$ cat src/rtl/nvme_pkg.sv
// nvme_pkg: shared definitions for the NVMe controller register block.
// Holds register byte offsets, the VS constant, the controller state enum,
// CC/CSTS field positions and a helper that builds the CAP value.
package nvme_pkg;

  // Register byte offsets (bits [1:0] of the bus address are ignored)
  localparam logic [15:0] REG_CAP_LO  = 16'h0000;
  localparam logic [15:0] REG_CAP_HI  = 16'h0004;
  localparam logic [15:0] REG_VS      = 16'h0008;
  localparam logic [15:0] REG_INTMS   = 16'h000C;
  localparam logic [15:0] REG_INTMC   = 16'h0010;
  localparam logic [15:0] REG_CC      = 16'h0014;
  localparam logic [15:0] REG_CSTS    = 16'h001C;
  localparam logic [15:0] REG_AQA     = 16'h0024;
  localparam logic [15:0] REG_ASQ_LO  = 16'h0028;
  localparam logic [15:0] REG_ASQ_HI  = 16'h002C;
  localparam logic [15:0] REG_ACQ_LO  = 16'h0030;
  localparam logic [15:0] REG_ACQ_HI  = 16'h0034;
  localparam logic [15:0] REG_DB_BASE = 16'h1000;

  localparam logic [31:0] NVME_VS = 32'h0001_0400;

  // CC fields: EN[0], CSS[6:4], MPS[10:7], AMS[13:11], SHN[15:14],
  // IOSQES[19:16], IOCQES[23:20]; everything else is reserved.
  localparam int CC_EN      = 0;
  localparam int CC_SHN_LSB = 14;
  localparam int CC_SHN_MSB = 15;
  localparam logic [31:0] CC_WMASK = 32'h00FF_FFF1;

  // CSTS fields: RDY[0], CFS[1], SHST[3:2]
  localparam int CSTS_RDY      = 0;
  localparam int CSTS_CFS      = 1;
  localparam int CSTS_SHST_LSB = 2;
  localparam int CSTS_SHST_MSB = 3;

  localparam logic [1:0] SHST_NONE = 2'd0;
  localparam logic [1:0] SHST_BUSY = 2'd1;
  localparam logic [1:0] SHST_DONE = 2'd2;

  // Queue base registers are 4 KiB aligned
  localparam logic [31:0] QBASE_LO_MASK = 32'hFFFF_F000;

  typedef enum logic [2:0] {
    ST_DISABLED  = 3'd0,
    ST_ENABLING  = 3'd1,
    ST_READY     = 3'd2,
    ST_DISABLING = 3'd3,
    ST_SHUTDOWN  = 3'd4
  } nvme_state_e;

  // CAP: MQES[15:0], CQR[16], TO[31:24], DSTRD[35:32], CSS NVM bit[37]
  function automatic logic [63:0] cap_value(input int unsigned qdepth,
                                            input int unsigned rdy_delay,
                                            input int unsigned dstrd);
    logic [63:0] c;
    c        = '0;
    c[15:0]  = 16'(qdepth - 1);
    c[16]    = 1'b1;
    c[31:24] = 8'((rdy_delay + 499) / 500);
    c[35:32] = 4'(dstrd);
    c[37]    = 1'b1;
    return c;
  endfunction

endpackage

$ cat src/rtl/nvme_db_decode.sv
// nvme_db_decode: maps a bus byte address onto a doorbell.
// Doorbell n = 2*qid + is_cq lives at 0x1000 + n*(4 << DSTRD).
// Ports: addr (in, 16) -> hit, qid (6), is_cq. hit is 0 for addresses
// below 0x1000, for qids >= NUM_QP and for addresses that fall inside a
// stride slot but not on its first dword.
module nvme_db_decode
  import nvme_pkg::*;
#(
  parameter int NUM_QP = 4,
  parameter int DSTRD  = 0
) (
  input  logic [15:0] addr,
  output logic        hit,
  output logic [5:0]  qid,
  output logic        is_cq
);

  localparam int SHIFT = 2 + DSTRD;
  localparam logic [15:0] SLOT_MASK = 16'((1 << SHIFT) - 1);

  logic [15:0] off;
  logic [15:0] idx;
  logic [15:0] q_full;
  logic        aligned;

  always_comb begin
    off     = addr - REG_DB_BASE;
    idx     = off >> SHIFT;
    q_full  = idx >> 1;
    aligned = ((off & SLOT_MASK) & 16'hFFFC) == 16'h0000;
    hit     = (addr >= REG_DB_BASE) && aligned && (q_full < 16'(NUM_QP));
    qid     = q_full[5:0];
    is_cq   = idx[0];
  end

endmodule

$ cat src/rtl/nvme_ctrl_regs.sv
// nvme_ctrl_regs: NVMe controller register file and enable/shutdown FSM.
// Ports: clk/reset_n (async, active-low); addr/wr_en/wr_data write port;
// rd_en -> rd_data/rd_valid one cycle later; fatal sets sticky CSTS.CFS;
// ctrl_en high in ENABLING/READY; db_* one-cycle doorbell pulse;
// aqa/asq/acq admin queue registers; dbg_state exposes the FSM state.
// Optional macro NVME_CTRL_REGS_INTMASK_EN adds INTMS/INTMC and int_mask.
module nvme_ctrl_regs
  import nvme_pkg::*;
#(
  parameter int NUM_QP    = 4,
  parameter int QDEPTH    = 64,
  parameter int DSTRD     = 0,
  parameter int RDY_DELAY = 8,
  parameter int SHN_DELAY = 16
) (
  input  logic        clk,
  input  logic        reset_n,
  input  logic [15:0] addr,
  input  logic        wr_en,
  input  logic [31:0] wr_data,
  input  logic        rd_en,
  input  logic        fatal,
  output logic [31:0] rd_data,
  output logic        rd_valid,
  output logic        ctrl_en,
  output logic        db_valid,
  output logic [5:0]  db_qid,
  output logic        db_is_cq,
  output logic [15:0] db_value,
  output logic [31:0] aqa,
  output logic [63:0] asq,
  output logic [63:0] acq,
`ifdef NVME_CTRL_REGS_INTMASK_EN
  output logic [31:0] int_mask,
`endif
  output nvme_state_e dbg_state
);

  localparam logic [63:0] CAP      = cap_value(QDEPTH, RDY_DELAY, DSTRD);
  localparam logic [31:0] RDY_LAST = 32'(RDY_DELAY - 1);
  localparam logic [31:0] SHN_LAST = 32'(SHN_DELAY - 1);

  nvme_state_e state_q, state_d;
  logic [31:0] cnt_q, cnt_d;
  logic        rdy_q, rdy_d;
  logic [1:0]  shst_q, shst_d;
  logic        cfs_q, cfs_d;
  logic [31:0] cc_q, cc_d;
  logic [31:0] aqa_q, aqa_d;
  logic [63:0] asq_q, asq_d;
  logic [63:0] acq_q, acq_d;
  logic [31:0] rd_data_q, rd_data_d;
  logic        rd_valid_q, rd_valid_d;
  logic        db_valid_q, db_valid_d;
  logic [5:0]  db_qid_q, db_qid_d;
  logic        db_is_cq_q, db_is_cq_d;
  logic [15:0] db_value_q, db_value_d;
`ifdef NVME_CTRL_REGS_INTMASK_EN
  logic [31:0] int_mask_q, int_mask_d;
`endif

  logic [15:0] waddr;
  logic [31:0] csts;
  logic [31:0] rd_mux;
  logic        q_wr_ok;
  logic        db_hit;
  logic [5:0]  db_qid_w;
  logic        db_is_cq_w;
  logic        db_fire;

  assign waddr = {addr[15:2], 2'b00};
  assign csts  = {28'h0, shst_q, cfs_q, rdy_q};

  nvme_db_decode #(.NUM_QP(NUM_QP), .DSTRD(DSTRD)) u_db_decode (
    .addr  (addr),
    .hit   (db_hit),
    .qid   (db_qid_w),
    .is_cq (db_is_cq_w)
  );

  // Read mux sees only current flop values, so a same-cycle write is not
  // visible to the read (pre-write value is returned).
  always_comb begin
    rd_mux = '0;
    case (waddr)
      REG_CAP_LO: rd_mux = CAP[31:0];
      REG_CAP_HI: rd_mux = CAP[63:32];
      REG_VS:     rd_mux = NVME_VS;
`ifdef NVME_CTRL_REGS_INTMASK_EN
      REG_INTMS:  rd_mux = int_mask_q;
      REG_INTMC:  rd_mux = int_mask_q;
`endif
      REG_CC:     rd_mux = cc_q;
      REG_CSTS:   rd_mux = csts;
      REG_AQA:    rd_mux = aqa_q;
      REG_ASQ_LO: rd_mux = asq_q[31:0];
      REG_ASQ_HI: rd_mux = asq_q[63:32];
      REG_ACQ_LO: rd_mux = acq_q[31:0];
      REG_ACQ_HI: rd_mux = acq_q[63:32];
      default:    rd_mux = '0;
    endcase
  end

  // Register writes, read response and doorbell pulse
  always_comb begin
    cc_d    = cc_q;
    aqa_d   = aqa_q;
    asq_d   = asq_q;
    acq_d   = acq_q;
    cfs_d   = cfs_q | fatal;
    // Admin queue registers are frozen once the controller is enabled or
    // still reports ready.
    q_wr_ok = !cc_q[CC_EN] && !rdy_q;
`ifdef NVME_CTRL_REGS_INTMASK_EN
    int_mask_d = int_mask_q;
`endif
    if (wr_en) begin
      case (waddr)
        REG_CC:     cc_d = wr_data & CC_WMASK;
        REG_AQA:    if (q_wr_ok) aqa_d = wr_data;
        REG_ASQ_LO: if (q_wr_ok) asq_d[31:0] = wr_data & QBASE_LO_MASK;
        REG_ASQ_HI: if (q_wr_ok) asq_d[63:32] = wr_data;
        REG_ACQ_LO: if (q_wr_ok) acq_d[31:0] = wr_data & QBASE_LO_MASK;
        REG_ACQ_HI: if (q_wr_ok) acq_d[63:32] = wr_data;
`ifdef NVME_CTRL_REGS_INTMASK_EN
        REG_INTMS:  int_mask_d = int_mask_q | wr_data;
        REG_INTMC:  int_mask_d = int_mask_q & ~wr_data;
`endif
        default: ;
      endcase
    end

    rd_valid_d = rd_en;
    rd_data_d  = rd_en ? rd_mux : 32'h0;

    db_fire    = wr_en && db_hit && (state_q == ST_READY) &&
                 ({16'h0, wr_data[15:0]} < 32'(QDEPTH));
    db_valid_d = db_fire;
    db_qid_d   = db_fire ? db_qid_w : 6'h0;
    db_is_cq_d = db_fire ? db_is_cq_w : 1'b0;
    db_value_d = db_fire ? wr_data[15:0] : 16'h0;
  end

  // FSM next state. Transitions look at cc_d so the FSM reacts in the same
  // edge that captures the CC write.
  always_comb begin
    state_d = state_q;
    cnt_d   = cnt_q;
    rdy_d   = rdy_q;
    shst_d  = shst_q;
    case (state_q)
      ST_DISABLED: begin
        if (cc_d[CC_EN]) begin
          state_d = ST_ENABLING;
          cnt_d   = '0;
        end
      end
      ST_ENABLING: begin
        if (!cc_d[CC_EN]) begin
          state_d = ST_DISABLING;
          cnt_d   = '0;
        end else if (cnt_q == RDY_LAST) begin
          // Hold at the terminal count while a fatal error is flagged
          if (!(fatal || cfs_q)) begin
            state_d = ST_READY;
            rdy_d   = 1'b1;
            cnt_d   = '0;
          end
        end else begin
          cnt_d = cnt_q + 32'd1;
        end
      end
      ST_READY: begin
        if (!cc_d[CC_EN]) begin
          state_d = ST_DISABLING;
          cnt_d   = '0;
        end else if (cc_d[CC_SHN_MSB:CC_SHN_LSB] != 2'b00) begin
          state_d = ST_SHUTDOWN;
          shst_d  = SHST_BUSY;
          cnt_d   = '0;
        end
      end
      ST_DISABLING: begin
        if (cnt_q == RDY_LAST) begin
          state_d = ST_DISABLED;
          rdy_d   = 1'b0;
          cnt_d   = '0;
        end else begin
          cnt_d = cnt_q + 32'd1;
        end
      end
      ST_SHUTDOWN: begin
        if (!cc_d[CC_EN]) begin
          state_d = ST_DISABLING;
          shst_d  = SHST_NONE;
          cnt_d   = '0;
        end else if (shst_q == SHST_BUSY) begin
          if (cnt_q == SHN_LAST) shst_d = SHST_DONE;
          else                   cnt_d  = cnt_q + 32'd1;
        end
      end
      default: begin
        state_d = ST_DISABLED;
        cnt_d   = '0;
      end
    endcase
  end

  // FSM outputs
  always_comb begin
    ctrl_en   = (state_q == ST_ENABLING) || (state_q == ST_READY);
    dbg_state = state_q;
  end

  always_ff @(posedge clk or negedge reset_n) begin
    if (!reset_n) begin
      state_q    <= ST_DISABLED;
      cnt_q      <= '0;
      rdy_q      <= 1'b0;
      shst_q     <= SHST_NONE;
      cfs_q      <= 1'b0;
      cc_q       <= '0;
      aqa_q      <= '0;
      asq_q      <= '0;
      acq_q      <= '0;
      rd_data_q  <= '0;
      rd_valid_q <= 1'b0;
      db_valid_q <= 1'b0;
      db_qid_q   <= '0;
      db_is_cq_q <= 1'b0;
      db_value_q <= '0;
`ifdef NVME_CTRL_REGS_INTMASK_EN
      int_mask_q <= '0;
`endif
    end else begin
      state_q    <= state_d;
      cnt_q      <= cnt_d;
      rdy_q      <= rdy_d;
      shst_q     <= shst_d;
      cfs_q      <= cfs_d;
      cc_q       <= cc_d;
      aqa_q      <= aqa_d;
      asq_q      <= asq_d;
      acq_q      <= acq_d;
      rd_data_q  <= rd_data_d;
      rd_valid_q <= rd_valid_d;
      db_valid_q <= db_valid_d;
      db_qid_q   <= db_qid_d;
      db_is_cq_q <= db_is_cq_d;
      db_value_q <= db_value_d;
`ifdef NVME_CTRL_REGS_INTMASK_EN
      int_mask_q <= int_mask_d;
`endif
    end
  end

  assign rd_data  = rd_data_q;
  assign rd_valid = rd_valid_q;
  assign db_valid = db_valid_q;
  assign db_qid   = db_qid_q;
  assign db_is_cq = db_is_cq_q;
  assign db_value = db_value_q;
  assign aqa      = aqa_q;
  assign asq      = asq_q;
  assign acq      = acq_q;
`ifdef NVME_CTRL_REGS_INTMASK_EN
  assign int_mask = int_mask_q;
`endif

endmodule

$ cat config.mk
export PLATFORM = asap7
export DESIGN_NAME = nvme_ctrl_regs
export DESIGN_NICKNAME = d
export VERILOG_FILES = /design/src/rtl/nvme_pkg.sv /design/src/rtl/nvme_db_decode.sv /design/src/rtl/nvme_ctrl_regs.sv
export SDC_FILE = /design/constraint.sdc
export NUM_CORES = 1
export LEC_CHECK = 0
export ABC_AREA = 1
export BUFFER_PORTS_ARGS = -buffer_cell BUFx2_ASAP7_75t_R
export CAP_MARGIN = 20
export CORE_ASPECT_RATIO = 0.6
export CORE_MARGIN = 1.2
export CORE_UTILIZATION = 57
export CORNER = BC
export DETAILED_ROUTE_END_ITERATION = 12
export GPL_TIMING_DRIVEN = 0
export PLACE_DENSITY = 0.85
export SYNTH_ARGS = -nofsm -noshare
export SYNTH_HDL_FRONTEND = slang
export SYNTH_HIERARCHICAL = 1
export SYNTH_MINIMUM_KEEP_SIZE = 0
export SYNTH_SLANG_ARGS = --single-unit
export TNS_END_PERCENT = 20
$ cat constraint.sdc
# times in ps, capacitances in fF
create_clock -name clk -period 320 [get_ports clk]
set_clock_uncertainty 15 [all_clocks]
set_input_delay 32 -clock clk [delete_from_list [all_inputs] [get_ports clk]]
set_output_delay 32 -clock clk [all_outputs]
set_load 1 [all_outputs]
Yosys cells after proc, flatten, opt, wreduce, memory -nomap -nowiden
Cells that the tools add are included.
{"block": "totals", "reg_bits": 253, "latchBits": 0, "mem_bits_rw": 0, "rom_bits": 0, "input_bits": 53, "out_inout_bits": 221, "wordCells": 117, "n_memories": 0}
{"block": "classes", "add_sub_neg": 2, "n_mul": 0, "div_mod_pow": 0, "n_lt_le_gt_ge": 3, "eq_ne": 31, "shifts": 0, "muxes": 38, "bitwise_logic": 1, "n_reduce_logical": 24}
{"op": "2-to-1 mux 32 bit", "count": 11}
{"op": "one-hot mux 32 bit (10 select lines)", "count": 1}
{"op": "one-hot mux 32 bit (5 select lines)", "count": 1}
{"op": "equality test 14 x 4 -> 1 bit, second input constant", "count": 5}
{"op": "2-to-1 mux 16 bit", "count": 3}
{"op": "adder 32 x 1 -> 32 bit, second input constant", "count": 1}
{"op": "equality test 32 x 3 -> 1 bit, second input constant", "count": 1}
{"op": "equality test 32 x 4 -> 1 bit, second input constant", "count": 1}
{"op": "equality test 14 x 3 -> 1 bit, second input constant", "count": 2}
{"op": "2-to-1 mux 3 bit", "count": 8}
{"op": "greater-or-equal comparator 16 x 13 -> 1 bit, second input constant", "count": 1}
{"op": "logical NOT 16 bit", "count": 1}
{"op": "< comparator 16 x 7 -> 1 bit, second input constant", "count": 1}
{"op": "subtractor 16 x 13 -> 16 bit, second input constant", "count": 1}
{"op": "inequality test 3 bit, second input constant", "count": 5}
{"op": "one-hot mux 3 bit (5 select lines)", "count": 1}
{"op": "AND reduction 3 bit", "count": 5}
{"op": "AND reduction 5 bit", "count": 3}
{"op": "equality test 14 x 1 -> 1 bit, second input constant", "count": 1}
{"op": "equality test 14 x 2 -> 1 bit, second input constant", "count": 1}
{"op": "inequality test 2 bit, second input constant", "count": 7}
{"op": "< comparator 13 x 3 -> 1 bit, second input constant", "count": 1}
{"op": "2-to-1 mux 2 bit", "count": 5}
{"op": "equality test 3 x 2 -> 1 bit, second input constant", "count": 2}
{"op": "18 further kinds", "count": 30}

Longest topological paths before layout
Gate-level depths: netlist of the first run.
{"block": "depth", "depth_word": 7, "depth_mapped": 14, "ltp_nobuf": 12}

By module
The synthesis of the first run kept the hierarchy.
{"module": "nvme_ctrl_regs", "n_inst": 1, "cells_per_inst": 1505, "area_per_inst_um2": 201.189, "seq_area_each_um2": 92.116}
{"module": "nvme_db_decode", "n_inst": 1, "cells_per_inst": 17, "area_per_inst_um2": 1.443, "seq_area_each_um2": 0.000}

Worst setup path after synthesis of the first run
No wires, ideal clock.
{"block": "synth_timing", "path_type": "register to register", "start": "register cnt_q[1]", "end": "register cnt_q[16]", "setup_ps": 15.1, "arrival_time_ps": 241.4, "required_time_ps": 289.9, "setup_slack_ps": 48.5, "path_stages_with_launch": 10, "n_path_buf": 0, "cell_sequence": "DFFASRHQNx1 > NOR2x1 > NAND2x1 > NOR2x1 > NAND3x2 > INVx1 > AND3x1 > XOR2x2 > OAI21x1 > OAI21x1"}
{"block": "synth_via", "elab_chain_cells": 5, "elab_cells_between_ends": 13}
{"element": "start: declaration", "line": "nvme_ctrl_regs.sv:44", "rtl": "logic [31:0] cnt_q, cnt_d;"}
{"element": "start signal: assignment", "line": "nvme_ctrl_regs.sv:237", "rtl": "cnt_q <= cnt_d;"}
{"element": "adder 32 x 1 -> 32 bit", "line": "nvme_ctrl_regs.sv:170, nvme_ctrl_regs.sv:189, nvme_ctrl_regs.sv:199"}
{"element": "2-to-1 mux 32 bit", "line": "nvme_ctrl_regs.sv:198", "rtl": "if (cnt_q == SHN_LAST) shst_d = SHST_DONE;"}
{"element": "2-to-1 mux 32 bit", "line": "nvme_ctrl_regs.sv:197", "rtl": "end else if (shst_q == SHST_BUSY) begin"}
{"element": "2-to-1 mux 32 bit", "line": "nvme_ctrl_regs.sv:193", "rtl": "if (!cc_d[CC_EN]) begin"}
{"element": "one-hot mux 32 bit (5 select lines)", "line": "nvme_ctrl_regs.sv:151", "rtl": "case (state_q)"}
Parallel ways exist; a longest one is shown, timed or not. The select of a mux whose other input is x is not followed.
A chain may end at the register's enable or synchronous reset.

Final worst setup path of the first run
{"block": "layout_timing", "start": "register cnt_q[0]", "end": "register cnt_q[25]"}
The elaborated chain is that of the path after synthesis.

==> results.cfg, run 1 <==
[critical_path]
slowest_delay_ps = 50
path_class = reg -> reg
slowest_stage = DFFASRHQNx1
critPathMaxFanout = 9
end_kind = register
cp-start-kind = register
arrival_ps = 339
crit_required_ps = 352
crit_chain = NOR2x1 > NAND2x1 > NOR2x1 > NAND3x2 > NOR3x1 > INVx1 > OAI21x1 > NOR2x1 > OAI21x1 > OAI21x1

[synthesis]
synth_top_area_share_pct = 45.5
synthCells = 1522
netlist_area_um2 = 203
avgSynthCellArea_um2 = 0.133
ys.flop_type = DFFASRHQNx1
ys_seq_area_share_pct = 45.5
synth-seq-cells = 243
async_flop_share_pct = 100
synth_area_leader_cell = DFFASRHQNx1
synth.most_common_cell = INVx1
synthTopCellsByArea = DFFASRHQNx1 45%, NOR2x1 9.8%, AO21x1 7.5%, INVx1 6.5%, OAI21x1 5.8%
synth.distinct_cells = 39
yosys_warnings = 33
yosys-top-cells-count = 303 x INVx1, 243 x DFFASRHQNx1, 227 x NOR2x1

[sta]
period_needed_ps = 307
setup_viol_count_final = 0
rsz0062_at_grt = false
holdWs_ps = 1.12
slew_headroom_pct = 25.4
fin_tns_setup_ps = 0
fmax_ghz = 3.26
period_share_pct = 95.8
final_hold_viol_count = 0
slew_viol_final = 0
tightest_slew_ps = 239

[cells_and_area]
final_area_um2 = 252
multi_input_area_um2 = 87.8
syn2layout_area_growth_pct = 24.2
finish.utilization_pct = 72.5
design.final.nets = 2251
drive_gt1_share_pct = 27.8
seq_area_um2 = 92.1
n_antenna_cell = 0
fillerInstances = 1596

[run]
cap_violations = 0

[outcome]
outcome = completed

[drt]
drc = 0
drt_first_pass_iters = 4
wl_per_cell_um = 2.47
ant_nets = 0
post_drt_via_cell_ratio = 7.30
drt-initial-drc-count = 444
vias = 16866
wl_um = 5710

[place]
numPortBuffers = 236
gp_congestion = 0.627
place_area_um2 = 236
dp_hpwl_um = 4260

[clock_network]
numCtsBuffers = 13
clk_pin_slew_ps = 16
clk_latency_ps = 67
cts_buffer_depth = 3
ctsResizeCount = 0
cts_tree = built
numClockSinks = 243
cts_max_level = 1
cts-root-buf = BUFx8

[power]
p_leak_nw = 142
ir_drop_v = 0.00560
total_power_mw = 2.15
p_per_area_nw_per_um2 = 8550

[global_routing]
grt_pass1_wl_um = 8450
grt_max_degree = 91
overflow = 0
grt_util_all_layers_pct = 14.9
grt_pass1_vias = 15193

[floorplan]
die_h_um = 17.0
core_um2 = 347
row_count = 53
start_util_pct = 58.4
ios = 274
fp.dieW_um = 26.7
die_area_um2 = 455

[min_path]
worstHoldPathType = in -> reg
## what timing repair did
item / in CTS / in global routing
endpoints found under the setup margin: 0 / 0
hold buffers: 147 / 0
hold endpoints to repair: 226 / 0
setup buffers: 0 / 0
## sequential cells by signal, indices dropped and copies added (netlist names), 2 cells and up
signal / count
cnt_q: 32
db_value: 6
aqa: 32
rd_data: 32
asq: 52
dbg_state: 3
acq: 52
shst_q: 2
cc_q: 21
db_qid: 6
## placed cells by master, fill, tap and decap left out, drive strengths merged, types with 20 or more instances in the layout
| cell type | instances |
|---|---|
| DFFASRHQN | 243 |
| AO21 | 173 |
| INV | 313 |
| OAI21 | 100 |
| AOI21 | 63 |
| AND2 | 26 |
| NOR2 | 240 |
| OA21 | 20 |
| TIELO | 34 |
| TIEHI | 243 |
| BUF | 515 |
| NAND2 | 82 |
| AOI22 | 31 |
| AND3 | 41 |
## area by class of cell
type,instances,area share (%)
tie cells,277,4.81
multi-input cells,857,34.9
clock buffers,19,1.84
inverters,310,5.45
well taps,106,1.23
clock inverters,3,0.127
plain buffers,110,3.53
repair buffers,386,11.5
flip-flops and latches,243,36.6
## worst max-delay path: cells and delay by family, from the launching register on
family | cells | cell delay [ps]
and+or+nand+nor | 6 | 161
DFF | 1 | 50
buffers and inverters | 1 | 24
AOI/OAI and AO/OA | 3 | 32
## worst paths after layout
kind | end | cells after the start | slack [ps] | startpoint
min in group asynchronous | cnt_q[25] | 4 | 2 | reset_n
hold / removal | rd_valid | 5 | 1 | rd_en
setup / recovery | cnt_q[25] | 10 | 13 | cnt_q[0]
max in group asynchronous | acq[53] | 6 | 129 | reset_n
setup reg to reg | cnt_q[25] | 10 | 13 | cnt_q[0]
hold reg to reg | rdy_q | 1 | 29 | rdy_q
## logic make-up after synthesis
| family | after synthesis | share of synthesized area (%) |
|---|---|---|
| simple gates | 427 | 20.1 |
| compound gates | 423 | 22.7 |
| buf+inv | 420 | 11.1 |
| flops | 243 | 45.5 |
| xor+xnor | 7 | 0.554 |
| other cells | 2 | 0.0432 |
## power breakdown
| group | internal (mW) | switching (mW) |
|---|---|---|
| Clock | 0.407 | 0.403 |
| Sequential | 0.764 | 0.00934 |
| Combinational | 0.191 | 0.378 |
| Total | 1.36 | 0.790 |
## per-layer routing
layer  wire length [µm]  global-route usage, %  vias to the layer above
M1                    -                      -                     5829
M2                 1750                   36.1                     8830
M3                 2580                   28.7                     1941
M4                 1130                   5.28                      258
M5                  243                   3.15                        6
M6                    5                      0                        2
M7                    0                      0                        -
## per-stage QoR
stage | std cells | setup slack [ps]
floorplan | 1797 | 48.5
global placement | 2139 | -57.3
detailed placement | 2142 | 20.5
CTS | 2311 | 19.0
global route | 2311 | 4.14
finish | 2311 | 13.4
Note: power is estimated with default switching activity, not from simulation.
==> run 2: changes to the inputs <==
Settings changed: ABC_AREA 1 to default, CTS_CLUSTER_SIZE from default to 14, PLACE_DENSITY 0.85 to 0.86.
==> run 2 against run 1 <==
Total power grew 17%; register-to-register slack worse by 6 ps; cell count fell by 9.0%; clock power is 22% higher; fmax decreased by 1.9%; sequential cell count is the same; non-clock buffer count is 27 higher; first-iteration DRC count grew 23%; die area is 7.3% lower; critical endpoint is now cnt_q[26].
==> results.cfg, run 2 <==
[power]
p_leak_nw = 139
p_per_area_nw_per_um2 = 10600
ir_drop_v = 0.00514

[cells_and_area]
final_area_um2 = 238
fillerInstances = 1479
multi_input_area_um2 = 74.6
design.final.nets = 2055
seq_area_um2 = 92.1
drive_gt1_share_pct = 40.1
syn2layout_area_growth_pct = 27.7
layout_common_cells = 505 x BUFx2, 243 x DFFASRHQNx1, 243 x TIEHIx1, 224 x INVx1, 141 x OA21x2
n_antenna_cell = 0
layout_commonest_cell = BUFx2

[floorplan]
die_h_um = 16.4
ios = 274
die_area_um2 = 422
fp.dieW_um = 25.7
start_util_pct = 58.1
core_um2 = 320
row_count = 51

[critical_path]
critPathMaxFanout = 9
cp-start-kind = register
r2r_slack_ps = 7
arrival_ps = 347
crit_required_ps = 354
crit_start = cnt_q[1]
end_kind = register
r2r_end = cnt_q[26]
endpoint = cnt_q[26]
reg2reg_depth = 8
path_class = reg -> reg
timing.rr.start = cnt_q[1]

[clock_network]
cts_max_level = 1
post-cts-setup-buffer-count = 0
cts-root-buf = BUFx8
postCtsHoldBufs = 164
cts_buffer_depth = 3
numCtsBuffers = 21
numClockSinks = 243
cts_tree = built
clk_latency_ps = 67
clk_pin_slew_ps = 11

[sta]
rsz0062_at_grt = false
final_hold_viol_count = 0
fin_ws_ps = 7.45
period_needed_ps = 313
tightest_slew_ps = 218
slew_viol_final = 0
setup_viol_count_final = 0
period_share_pct = 97.7
slew_headroom_pct = 32.0
holdWs_ps = 5.00
fmax_ghz = 3.20

[synthesis]
ys.flop_type = DFFASRHQNx1
async_flop_share_pct = 100
synth-seq-cells = 243
synthCells = 1303
synthTopCellsByArea = DFFASRHQNx1 50%, OA21x2 7.7%, NAND2x1 5.4%, INVx1 5.3%, OAI22x1 4.3%
synth.distinct_cells = 40
yosys_warnings = 33
synth_area_leader_cell = DFFASRHQNx1
avgSynthCellArea_um2 = 0.143
synth.most_common_cell = DFFASRHQNx1
ys_seq_area_share_pct = 49.5
yosys-top-cells-count = 243 x DFFASRHQNx1, 224 x INVx1, 141 x OA21x2
netlist_area_um2 = 186
synth_top_area_share_pct = 49.5

[drt]
drt-initial-drc-count = 548
wl_um = 5550
drt_first_pass_iters = 4
wl_per_cell_um = 2.64
vias = 15902
ant_nets = 0
drc = 0
post_drt_via_cell_ratio = 7.56

[global_routing]
grt_max_degree = 83
overflow = 0
grt_util_all_layers_pct = 15.5
grt_pass1_vias = 14273
grt_pass1_wl_um = 8120

[min_path]
worstHoldPathType = in -> reg

[place]
place_ws_ps = -4.16
dp_hpwl_um = 3890
place_area_um2 = 219
gp_congestion = 0.589
numPortBuffers = 235

[run]
cap_violations = 0

[outcome]
outcome = completed
-- run 2: logic make-up (layout without fill, tap and decap cells) --
kind of cell	after synthesis	after routing	share of synthesized area, %
compound gates	369	369	23.1
buf+inv	348	771	10.3
simple gates	339	339	16.9
flops	243	243	49.5
other cells	2	277	0.0470
xor+xnor	2	2	0.172
-- run 2: metal layers --
layer | wire length (µm) | global-route usage, %
M2 | 1600 | 35.8
M3 | 2520 | 30.0
M6 | 5 | 0.0873
M7 | 0 | 0
M4 | 1230 | 7.79
M5 | 194 | 2.56
-- run 2: area by class of cell --
class | instances | area share, %
tie cells | 277 | 5.10
plain buffers | 122 | 3.92
clock buffers | 21 | 2.65
well taps | 102 | 1.25
multi-input cells | 710 | 31.4
flip-flops and latches | 243 | 38.8
repair buffers | 401 | 12.6
clock inverters | 1 | 0.147
inverters | 226 | 4.17
-- run 2: worst max-delay path: stages, from the launching register on --
cell,delay [ps]
DFFASRHQNx1,54
OR4x1,33
BUFx6f,17
OR4x1,36
OR3x2,37
OR3x1,31
OR4x1,33
OR3x1,23
AOI22x1,11
-- run 2: report_power, final --
| group | internal [mW] | total (mW) | switching, mW |
|---|---|---|---|
| Clock | 0.558 | 0.985 | 0.427 |
| Sequential | 0.815 | 0.837 | 0.0214 |
| Combinational | 0.306 | 0.688 | 0.382 |
-- run 2: through the flow --
stage,std cells,setup TNS [ps],power (mW),utilization [%]
after global routing,2103,0,2.57,74.1
after floorplan,1578,0,1.36,-
after CTS,2103,0,2.49,74.1
after detailed placement,1917,-8.06,1.49,68.3
final,2103,0,2.51,74.1
after global placement,1915,-5800,1.49,68.1
-- run 2: worst min-delay path by stage --
stage / start / end / slack [ps] / cells past startpoint
floorplan: reset_n / acq[12] / 0.1 / 0
global placement: rd_en / rd_valid / 21 / 1
detailed placement: rd_en / rd_valid / 21 / 1
CTS: wr_data[1] / asq[33] / 1 / 5
global route: wr_data[0] / aqa[0] / 2 / 4
finish: wr_data[1] / asq[33] / 5 / 5
==> run 3: changes to the inputs <==
--- a/config.mk
+++ b/config.mk
@@ -16,4 +16,5 @@
 export GPL_TIMING_DRIVEN = 0
 export PLACE_DENSITY = 0.86
+export SETUP_SLACK_MARGIN = 50.0
 export SYNTH_ARGS = -nofsm -noshare
 export SYNTH_HDL_FRONTEND = slang
==> constraint.sdc (replaced) <==
# times in ps, capacitances in fF
create_clock -name clk -period 320 [get_ports clk]
set_clock_uncertainty 15 [all_clocks]
set_input_delay 16 -clock clk [delete_from_list [all_inputs] [get_ports clk]]
set_output_delay 16 -clock clk [all_outputs]
set_load 1 [all_outputs]
==> run 3 against run 2 <==
Hold slack got worse by 3.6 ps; core utilization is 2.8 points higher; sequential cell count stayed put; global-route usage increased by 0.20 points; die area stayed put; setup slack better by 25 ps; first-iteration DRC count is 6.9% lower; count of clock-buffer cells in the layout unchanged; critical path type unchanged; largest power group unchanged.
==> results.cfg, run 3 (synthesis results as in run 2) <==
[cells_and_area]
layout_common_cells = 560 x BUFx2, 243 x DFFASRHQNx1, 243 x TIEHIx1, 224 x INVx1, 141 x OA21x2
syn2layout_area_growth_pct = 32.5
n_antenna_cell = 0
finish.utilization_pct = 76.9
layout_commonest_cell = BUFx2
finalNonFillerCells = 2209
design.final.nets = 2160
drive_gt1_share_pct = 43.2
fillerInstances = 1362

[sta]
tightest_slew_ps = 269
fin_ws_ps = 32.4
period_needed_ps = 288
setup_viol_count_final = 0
slew_headroom_pct = 15.9
fmax_ghz = 3.48
holdWs_ps = 1.41
period_share_pct = 89.9
slew_viol_final = 0
final_hold_viol_count = 0
rsz0062_at_grt = true

[global_routing]
use_m4_pct = 6.16
grt_max_degree = 87
overflow = 0
busiest_layer = M2
grt_util_all_layers_pct = 15.7
grt_pass1_vias = 14874
grt_pass1_wl_um = 8350
grtUsagem2_pct = 36.7
m3_usage_pct = 30.5

[outcome]
outcome = completed

[min_path]
worstHoldPathType = in -> reg

[clock_network]
cts-root-buf = BUFx8
clk_pin_slew_ps = 11
numClockSinks = 243
cts_buffer_depth = 3
clk_latency_ps = 70
cts_max_level = 1
numCtsBuffers = 21
cts_tree = built

[critical_path]
arrival_ps = 323
path_buf_inv = 1
crit_path_frequent_cell = OR4x1
path_class = reg -> reg
crit_required_ps = 356
end_kind = register
cp-start-kind = register
slowest_delay_ps = 52
slowest_stage = DFFASRHQNx1
crit_family = simple AND/OR/NAND/NOR gates
critPathMaxFanout = 5
crit_chain = OR4x1 > BUFx6f > OR4x1 > OR3x2 > OR3x1 > OR4x1 > OR3x1 > AOI22x1

[drt]
drt-initial-drc-count = 510
wl_per_cell_um = 2.60
drc = 0
vias = 16826
wl_um = 5740
post_drt_via_cell_ratio = 7.62
drt_first_pass_iters = 4
ant_nets = 0

[power]
ir_drop_v = 0.00544
p_leak_nw = 149
p_per_area_nw_per_um2 = 10700

[place]
dp_hpwl_um = 3830
place_ws_ps = 16.1
numPortBuffers = 235
dp_cells = 1917
gp_congestion = 0.612

[floorplan]
row_count = 51
core_um2 = 320
start_util_pct = 58.1
fp.dieW_um = 25.7
die_area_um2 = 422
die_h_um = 16.4
ios = 274

[run]
cap_violations = 0
==> run 3: through the flow <==
step / setup TNS [ps] / power (mW) / area (µm²)
2_1_floorplan: 0 / 1.36 / 198
3_3_place_gp: -3092 / 1.49 / 218
3_5_place_dp: 0 / 1.49 / 219
4_1_cts: 0 / 2.53 / 244
5_1_grt: 0 / 2.67 / 247
6_report: 0 / 2.63 / 247
==> run 3: area by class of cell <==
type                            count  area (µm²)  share of cell area, %
Buffer                            122        9.43                   3.83
Clock buffer                       21        6.30                   2.55
Clock inverter                      2       0.496                  0.201
Inverter                          226        9.91                   4.02
Multi-Input combinational cell    711        75.0                   30.4
Sequential cell                   243        92.1                   37.4
Tap cell                          102        2.97                   1.21
Tie cell                          277        12.1                   4.91
Timing Repair Buffer              505        38.2                   15.5
==> run 3: worst reg2reg max path: stages (launching register included) <==
cell         delay [ps]
DFFASRHQNx1          52
OR4x1                34
BUFx6f               15
OR4x1                27
OR3x2                32
OR3x1                30
OR4x1                31
OR3x1                23
AOI22x1              11
==> run 3: per-layer routing <==
metal	vias up	routed length [µm]
M1	5648	-
M2	8762	1660
M3	2107	2670
M4	307	1170
M5	2	246
M6	0	0
M7	-	0
==> run 3: worst paths after layout <==
kind                                   from           to  slack (ps)  cells past startpoint
worst min-delay path            wr_data[25]      acq[25]           1                      6
worst max register to register     cnt_q[1]    cnt_q[26]          32                      8
worst max-delay path               cnt_q[1]    cnt_q[26]          32                      8
max in group asynchronous           reset_n      aqa[18]         165                      8
min in group asynchronous           reset_n  db_value[1]           9                      7
worst min register to register    cnt_q[13]    cnt_q[13]          28                      1
==> run 3: repair_timing <==
action,CTS,global route
setup endpoints to repair,33,43
hold endpoints to repair,283,1
hold buffers,219,1
pin swaps,17,14
setup buffers,22,26
cloned,0,1
==> run 3: report_power, final <==
group          total [mW]  internal [mW]  switching [mW]
sequential          0.832          0.816          0.0161
combinational       0.789          0.372           0.416
clock                1.01          0.564           0.443
